===== src/rtl/i2c_cmd_scheduler.sv =====
`default_nettype none
// i2c_cmd_scheduler: round-robin sharing of one 24-bit I2C write engine, with completion watchdog and idle gap.
// Optional macro I2C_SCHED_RETRY_EN: a timed-out frame is reissued up to two more times before being dropped.
module i2c_cmd_scheduler #(
    parameter int NUM_REQ     = 2,
    parameter int TIMEOUT_CYC = 65535,
    parameter int GAP_CYC     = 16,
    parameter int CNT_W       = 16
) (
    input  logic                   i_clk,
    input  logic                   i_rst,
    input  logic [NUM_REQ-1:0]     i_req_valid,
    input  logic [24*NUM_REQ-1:0]  i_req_data,
    output logic [NUM_REQ-1:0]     o_req_ready,
    output logic                   o_send_start,
    output logic [23:0]            o_send_data,
    input  logic                   i_send_finished,
    output logic                   o_busy,
    output logic                   o_cmd_done,
    output logic [1:0]             o_cmd_id,
    output logic                   o_timeout,
    output logic                   o_err
);

    typedef enum logic [1:0] {
        IDLE  = 2'd0,
        ISSUE = 2'd1,
        WAIT  = 2'd2,
        GAP   = 2'd3
    } state_t;

    localparam logic [CNT_W-1:0] TIMEOUT_LAST = CNT_W'(TIMEOUT_CYC - 1);
    localparam logic [CNT_W-1:0] GAP_LAST     = CNT_W'((GAP_CYC > 0) ? GAP_CYC - 1 : 0);
    // A zero-length gap skips the GAP state entirely.
    localparam state_t           AFTER_WAIT   = (GAP_CYC > 0) ? GAP : IDLE;

    state_t             state;
    logic [CNT_W-1:0]   cnt;
    logic [1:0]         rr_ptr;
    logic               grant_found;
    logic [1:0]         grant_idx;
    logic [1:0]         next_ptr;
    logic [23:0]        grant_data;
    logic [2:0]         arb_sum;
    logic [1:0]         arb_idx;
`ifdef I2C_SCHED_RETRY_EN
    logic [1:0]         retry_cnt;
`endif

    // rr_ptr holds the index with highest priority; search wraps from there.
    always_comb begin
        grant_found = 1'b0;
        grant_idx   = 2'd0;
        arb_sum     = 3'd0;
        arb_idx     = 2'd0;
        for (int i = 0; i < NUM_REQ; i++) begin
            arb_sum = {1'b0, rr_ptr} + 3'(i);
            arb_idx = (arb_sum >= 3'(NUM_REQ)) ? 2'(arb_sum - 3'(NUM_REQ)) : arb_sum[1:0];
            for (int k = 0; k < NUM_REQ; k++) begin
                if (!grant_found && arb_idx == 2'(k) && i_req_valid[k]) begin
                    grant_found = 1'b1;
                    grant_idx   = 2'(k);
                end
            end
        end
    end

    always_comb begin
        grant_data = 24'd0;
        for (int k = 0; k < NUM_REQ; k++) begin
            if (grant_idx == 2'(k)) begin
                grant_data = i_req_data[24*k +: 24];
            end
        end
    end

    assign next_ptr = (grant_idx == 2'(NUM_REQ - 1)) ? 2'd0 : grant_idx + 2'd1;

    // Gated by i_rst so ready drops immediately while reset is held.
    always_comb begin
        o_req_ready = '0;
        for (int k = 0; k < NUM_REQ; k++) begin
            o_req_ready[k] = i_rst && (state == IDLE) && grant_found && (grant_idx == 2'(k));
        end
    end

    assign o_busy = (state != IDLE);

    always_ff @(posedge i_clk or negedge i_rst) begin
        if (!i_rst) begin
            state        <= IDLE;
            cnt          <= '0;
            rr_ptr       <= 2'd0;
            o_send_start <= 1'b0;
            o_send_data  <= 24'd0;
            o_cmd_done   <= 1'b0;
            o_cmd_id     <= 2'd0;
            o_timeout    <= 1'b0;
            o_err        <= 1'b0;
`ifdef I2C_SCHED_RETRY_EN
            retry_cnt    <= 2'd0;
`endif
        end else begin
            o_send_start <= 1'b0;
            o_cmd_done   <= 1'b0;
            o_timeout    <= 1'b0;
            case (state)
                IDLE: begin
                    if (grant_found) begin
                        o_send_data  <= grant_data;
                        o_cmd_id     <= grant_idx;
                        rr_ptr       <= next_ptr;
                        o_send_start <= 1'b1;
                        state        <= ISSUE;
`ifdef I2C_SCHED_RETRY_EN
                        retry_cnt    <= 2'd0;
`endif
                    end
                end
                ISSUE: begin
                    cnt   <= '0;
                    state <= WAIT;
                end
                WAIT: begin
                    // Completion takes precedence over a simultaneous watchdog expiry.
                    if (i_send_finished) begin
                        o_cmd_done <= 1'b1;
                        cnt        <= '0;
                        state      <= AFTER_WAIT;
                    end else if (cnt == TIMEOUT_LAST) begin
                        o_timeout <= 1'b1;
                        cnt       <= '0;
`ifdef I2C_SCHED_RETRY_EN
                        if (retry_cnt != 2'd2) begin
                            retry_cnt    <= retry_cnt + 2'd1;
                            o_send_start <= 1'b1;
                            state        <= ISSUE;
                        end else begin
                            o_err <= 1'b1;
                            state <= AFTER_WAIT;
                        end
`else
                        o_err <= 1'b1;
                        state <= AFTER_WAIT;
`endif
                    end else begin
                        cnt <= cnt + 1'b1;
                    end
                end
                GAP: begin
                    if (cnt == GAP_LAST) begin
                        cnt   <= '0;
                        state <= IDLE;
                    end else begin
                        cnt <= cnt + 1'b1;
                    end
                end
                default: state <= IDLE;
            endcase
        end
    end

endmodule
`default_nettype wire


===== config.mk =====
export PLATFORM = asap7
export DESIGN_NAME = i2c_cmd_scheduler
export DESIGN_NICKNAME = d
export VERILOG_FILES = /design/src/rtl/i2c_cmd_scheduler.sv
export SDC_FILE = /design/constraint.sdc
export NUM_CORES = 1
export LEC_CHECK = 0
export BUFFER_PORTS_ARGS = -buffer_cell BUFx3_ASAP7_75t_R
export CORE_MARGIN = 1
export CORE_UTILIZATION = 25
export CORNER = BC
export CTS_CLUSTER_DIAMETER = 15
export DETAILED_ROUTE_END_ITERATION = 8
export MAX_ROUTING_LAYER = M5
export PLACE_DENSITY_LB_ADDON = 0.08
export SLEW_MARGIN = 10
export SYNTH_ARGS = -nofsm -noshare
export SYNTH_HDL_FRONTEND = slang
export SYNTH_SLANG_ARGS = --single-unit

===== constraint.sdc =====
# times in ps, capacitances in fF
create_clock -name i_clk -period 280 [get_ports i_clk]
set_clock_uncertainty 20 [all_clocks]
set_input_delay 14 -clock i_clk [delete_from_list [all_inputs] [get_ports i_clk]]
set_output_delay 14 -clock i_clk [all_outputs]
set_load 2 [all_outputs]

==> flow_summary.ini, run 1 <==
[route]
drc = 0
ant_nets = 0
vias = 3212
viasPerCell = 5.53
m2_length_um = 362
drt_iter0_markers = 80
wl_per_cell_um = 1.61
first_pass_iters = 4
wirelength_um = 938
m4WireLength_um = 61
wl_m3_um = 452

[timing]
maxSlewViolCount = 0
post-route-period-util_pct = 94.5
setup_viol = 0
holdWs_ps = 1.64
tightest_slew_ps = 78.0
final.setup.tns_ps = 0
period_minus_slack_ps = 265
maxSlewHeadroom_pct = 75.6
grt_setup_unrepaired = no
clock.fmax_mhz = 3780
hold_viol = 0

[logic_synthesis]
yosysTopAreaCellShare_pct = 54.7
synth.distinct_cells = 31
netlist_area_sq_um = 33.2
syn_inst = 206
synth-seq-cells = 48
synth.area.top_cells = DFFASRHQNx1 55%, AO222x2 13%, INVx1 5.0%, NAND2x1 3.9%, AND3x1 3.7%
yosysSeqAreaShare_pct = 54.7
postSynthAreaPerCell_sq_um = 0.161
yosys_warnings = 1
synth.largest_area_cell = DFFASRHQNx1

[cts]
cts-root-buf = BUFx4
cts.sinks = 48
insertion_delay_ps = 44
cts_tree = built
path_clk_slew_ps = 21
htree_levels = 2
clock_path_buffers = 2
numCtsBuffers = 5

[floorplanning]
io_pins = 86
start_util_pct = 25.5
core_area_sq_um = 130
die_w_um = 13.5
die_y_um = 13.5
die-area_sq_um = 183
rows = 42

[run_status]
status = completed

[global_routing]
grt_pass1_vias = 2924
grt_usage_pct = 7.87
grt_pass1_wl_mm = 1.41
gr-total-overflow = 0
grt_max_degree = 32

[setup_path]
regToRegSetupSlack_ps = 33
r2r-end = cnt[15]
crit_fanout = 25
critPathCaptureType = output pin
timing.rr.start = cnt[1]
worstPathArrival_ps = 231
critPathRequiredTime_ps = 246
rr_worst_depth = 5
slowest_delay_ps = 56
critPathKind = reg2out
cp_cell_sequence = AND2x4, OA211x2, AND2x2, BUFx3
slowest_stage = DFFASRHQNx1
crit_path_start_kind = flop

[min_path]
hold_path_end = o_send_start
hp-class = in2reg
hold_path_depth = 5
hp-start = i_req_valid[1]

[pwr]
total_power_uw = 1210
p_leak_uw = 0.0276
power_density_nw_per_um2 = 21300
max-vdd-ir-drop_mv = 5.67

[cells_and_area]
stdcell_count = 581
area_growth_pct = 71.5
nets = 549
fin_util_pct = 43.7
layout-drive-gt1-share_pct = 60.6
antenna_cells = 0

[placed_design]
dp.cells = 414
gp_congestion = 0.593
portBuffers = 84
dp_hpwl_um = 609

[job]
timing.max_cap.violations = 0
==> state kept, by name, summed over array words and instances, names as in the netlist <==
register,count
o_timeout,1
o_err,1
rr_ptr,1
o_send_start,1
o_cmd_done,1
o_send_data,24
cnt,16
o_cmd_id,1
state,2
==> per-layer routing <==
| layer | up-vias | track usage (%) | share of wire [%] |
|---|---|---|---|
| M1 | 1270 | - | - |
| M2 | 1730 | 13.1 | 39 |
| M3 | 157 | 12.0 | 48 |
| M4 | 55 | 1.72 | 6.5 |
| M5 | 0 | 2.70 | 6.5 |
| M6 | 0 | - | 0 |
| M7 | - | - | 0 |
==> synth_stat cells (all sizes together) <==
library cell,n
OR2,7
INV,38
TIEHI,1
NOR2,2
AND4,3
BUF,10
AND3,15
AOI22,1
AO221,1
AO21,7
OR4,6
XOR2,1
AND2,6
AOI211,1
DFFASRHQN,48
OA21,1
OA211,1
OR3,8
OR5,4
OAI21,2
NAND2,15
AO22,1
AO222,24
AOI21,2
TIELO,1
==> cell type report <==
type / instances / area, sq um
tie cells: 49 / 2.14
fillers: 693 / 73.4
well taps: 84 / 2.45
clock inverters: 3 / 0.219
inverters: 38 / 1.66
multi-input cells: 108 / 12.6
clock buffers: 5 / 0.510
flip-flops and latches: 48 / 18.2
repair buffers: 246 / 19.3
==> where the power goes <==
group | internal, uW | switching [uW] | leakage (uW)
combinational | 417 | 280 | 0.0218
clock | 48.9 | 87.1 | 0.000527
sequential | 338 | 41.3 | 0.00527
total | 803 | 408 | 0.0276
==> metrics by stage <==
step                      cell area (sq um)  setup WS, ps
after CTS                              52.8        0.0801
after detailed placement               44.6          37.3
after global placement                 44.6          37.6
final                                  57.0          15.4
after global routing                   57.0          8.05
after floorplan                        35.3          44.9
==> cell usage in the layout, fill, tap and decap left out, types with 3 or more instances in the layout <==
cell type,Yosys,layout
AND2x2,6,5
AND3x1,14,14
AO21x1,7,7
AO222x2,24,24
BUFx2,9,156
BUFx3,0,89
BUFx4,0,5
DFFASRHQNx1,48,48
INVx1,38,38
INVx3,0,3
NAND2x1,15,15
OR2x2,4,4
OR2x4,3,3
OR3x1,7,7
OR4x1,3,3
OR4x2,3,3
OR5x1,4,4
TIEHIx1,1,48
==> worst max-delay path by stage <==
| stage | depth (start not counted) | startpoint | to | slack (ps) |
|---|---|---|---|---|
| floorplan | 5 | cnt[0] | cnt[15] | 45 |
| global placement | 5 | cnt[0] | cnt[15] | 38 |
| detailed placement | 5 | cnt[0] | cnt[15] | 37 |
| CTS | 6 | state[0] | o_req_ready[1] | 0.08 |
| global route | 4 | state[1] | o_req_ready[0] | 8 |
| finish | 4 | state[1] | o_req_ready[0] | 15 |
==> kinds of logic (layout without fill, tap and decap cells) <==
logic type      after synthesis  after routing  share of synthesized area (%)
simple gates                 66             66                           18.7
flops                        48             48                           54.7
buf+inv                      48            292                           7.41
compound gates               41             41                           18.4
other cells                   2             49                          0.263
xor+xnor                      1              1                          0.482
==> critical path, delay by kind of cell, from the launching register on <==
| family | cells | cell delay [ps] |
|---|---|---|
| and+or+nand+nor | 2 | 54 |
| buffers and inverters | 1 | 14 |
| DFF | 1 | 56 |
| AOI/OAI and AO/OA | 1 | 52 |
==> timing repair <==
item	CTS	global route
setup buffers	0	3
gates resized for setup	0	2
endpoints found under the hold margin	81	18
hold buffers	103	53
endpoints found under the setup margin	0	2
Note: power is estimated with default switching activity, not from simulation.
==> run 2, diff against run 1 <==
ABC_AREA = 1   (was default)
==> run 2 against run 1 <==
Effect of this change: the flow now finishes with violations (negative hold slack); sequential share of layout area decreased by 2.5 points; via count increased by 2.3%; total power decreased by 6.2%; global-route usage decreased by 0.85 points; setup slack improved by 5.7 ps; cell area increased by 8.5%; first-iteration DRC count decreased by 11%; critical endpoint is now o_req_ready[1]; largest cell class unchanged.
==> flow_summary.ini, run 2 <==
[setup_path]
r2r-end = o_send_data[4]
crit_buf_inv = 2
crit_path_start_kind = flop
rr_worst_depth = 6
critPathCaptureType = output pin
slowest_delay_ps = 59
crit_fanout = 26
critPathRequiredTime_ps = 246
critPathKind = reg2out
crit_family = simple AND/OR/NAND/NOR gates
regToRegSetupSlack_ps = 27
worstSetupStartpoint = state[1]
cp_cell_sequence = AND2x4, INVx8, NOR2x2, AND2x2, BUFx3
timing.rr.start = state[1]
worstPathArrival_ps = 225
slowest_stage = DFFASRHQNx1

[route]
viasPerCell = 5.17
first_pass_iters = 3
drt_iter0_markers = 71
ant_nets = 0
wirelength_um = 916
vias = 3285
wl_per_cell_um = 1.44
drc = 0

[cells_and_area]
area_growth_pct = 58.3
nets = 597
reg_top3 = o_send_data: 24 flops, cnt: 16 flops, state: 2 flops
final_common_cell = BUFx2
ff_latch_area_sq_um = 18.2
final_cell_mix = 152 x BUFx2, 85 x BUFx3, 48 x DFFASRHQNx1, 48 x TIEHIx1, 45 x INVx1
multi_input_area_sq_um = 17.4
postLayoutCellArea_sq_um = 61.9
layout-drive-gt1-share_pct = 55.5
regMostFlops = o_send_data
fin_util_pct = 39.9
fill_cells = 830
largest_register_ffs = 24
antenna_cells = 0
stdcell_count = 636

[timing]
holdWs_ps = -3.97
setup_viol = 0
maxSlewHeadroom_pct = 43.3
period_minus_slack_ps = 259
hold_viol = 2
clock.fmax_mhz = 3860
grt_setup_unrepaired = no
final.setup.tns_ps = 0
tightest_slew_ps = 181
maxSlewViolCount = 0
post-route-period-util_pct = 92.4

[logic_synthesis]
synth.area.top_cells = DFFASRHQNx1 47%, AO221x1 9.0%, NOR2x1 7.4%, AND2x2 6.9%, INVx1 5.0%
yosysSeqAreaShare_pct = 46.5
netlist_area_sq_um = 39.1
synth.largest_area_cell = DFFASRHQNx1
syn_inst = 263
synth_flop_cell = DFFASRHQNx1
yosys-top-cells-count = 48 x DFFASRHQNx1, 45 x INVx1, 33 x NOR2x1
synth.most_common_cell = DFFASRHQNx1
synth-seq-cells = 48
yosys_warnings = 1
synth.distinct_cells = 28
async_flop_share_pct = 100
postSynthAreaPerCell_sq_um = 0.149
yosysTopAreaCellShare_pct = 46.5

[cts]
insertion_delay_ps = 44
htree_levels = 2
numCtsBuffers = 5
cts_resized = 0
cts-root-buf = BUFx4
path_clk_slew_ps = 20
cts.sinks = 48
clock_path_buffers = 2
cts_tree = built

[global_routing]
grt_pass1_wl_mm = 1.44
grt_usage_pct = 7.02
gr-total-overflow = 0
grt_max_degree = 49
grt_pass1_vias = 3083

[floorplanning]
start_util_pct = 25.2
rows = 46
die_w_um = 14.5
die-area_sq_um = 210
io_pins = 86
die_y_um = 14.5
core_area_sq_um = 155

[placed_design]
dpl_cell_area_sq_um = 50.0
portBuffers = 84
gp_congestion = 0.549
dp_hpwl_um = 618
dp.cells = 477

[pwr]
total_power_uw = 1140
max-vdd-ir-drop_mv = 4.37
p_leak_uw = 0.0306
power_density_nw_per_um2 = 18400

[run_status]
status = complete, but fails checks
violations = negative hold slack

[job]
timing.max_cap.violations = 0

[min_path]
hp-class = in2async
## run 2: final cells by class
class	instances	area share (%)
multi-input cells	156	28.1
tie cells	49	3.46
flip-flops and latches	48	29.4
repair buffers	237	29.9
clock buffers	6	1.11
clock inverters	1	0.165
well taps	92	4.34
inverters	47	3.51
## run 2: cell families (layout without fill, tap and decap cells)
| family | Yosys count | after routing | synth area share, % |
|---|---|---|---|
| flops | 48 | 48 | 46.5 |
| xor+xnor | 13 | 13 | 5.33 |
| other cells | 2 | 49 | 0.224 |
| compound gates | 43 | 43 | 14.4 |
| buf+inv | 57 | 291 | 8.80 |
| simple gates | 100 | 100 | 24.7 |
## run 2: how the worst max path moves through the flow
stage | endpoint | slack [ps] | depth (start not counted)
floorplan | cnt[6] | 82 | 7
CTS | o_req_ready[1] | 19 | 5
finish | o_req_ready[1] | 21 | 5
global route | o_req_ready[1] | 10 | 5
global placement | o_send_data[4] | 57 | 4
detailed placement | o_send_data[3] | 54 | 4
## run 2: report_power, final
group          internal [uW]  switching (uW)  leakage, uW
Sequential               321            34.7      0.00522
Clock                   62.2            86.9     0.000614
Combinational            348             284       0.0247
Total                    731             405       0.0306
## run 2: routing by layer
layer  global-route usage, %  wire, um  vias up
M7                         -         0        -
M2                      11.9       372     1755
M3                      9.90       422      128
M1                         -         -     1345
M6                         -         0        0
M4                      2.47        61       57
M5                      2.30        59        0
## run 2: what timing repair did
action	4_1_cts	5_1_grt
hold endpoints to repair	78	17
hold buffers	101	51
setup buffers	0	0
## run 2: worst min-delay path, cell delays in order
cell and delay [ps]:
BUFx2 10, BUFx3 13, BUFx2 55
## run 2: stage by stage
stage          hold WS [ps]  setup slack, ps
6_report              -3.97             21.2
2_1_floorplan         -22.9             82.2
3_5_place_dp           7.04             54.3
4_1_cts               -17.7             19.3
5_1_grt                2.11             9.94
3_3_place_gp           7.10             56.8
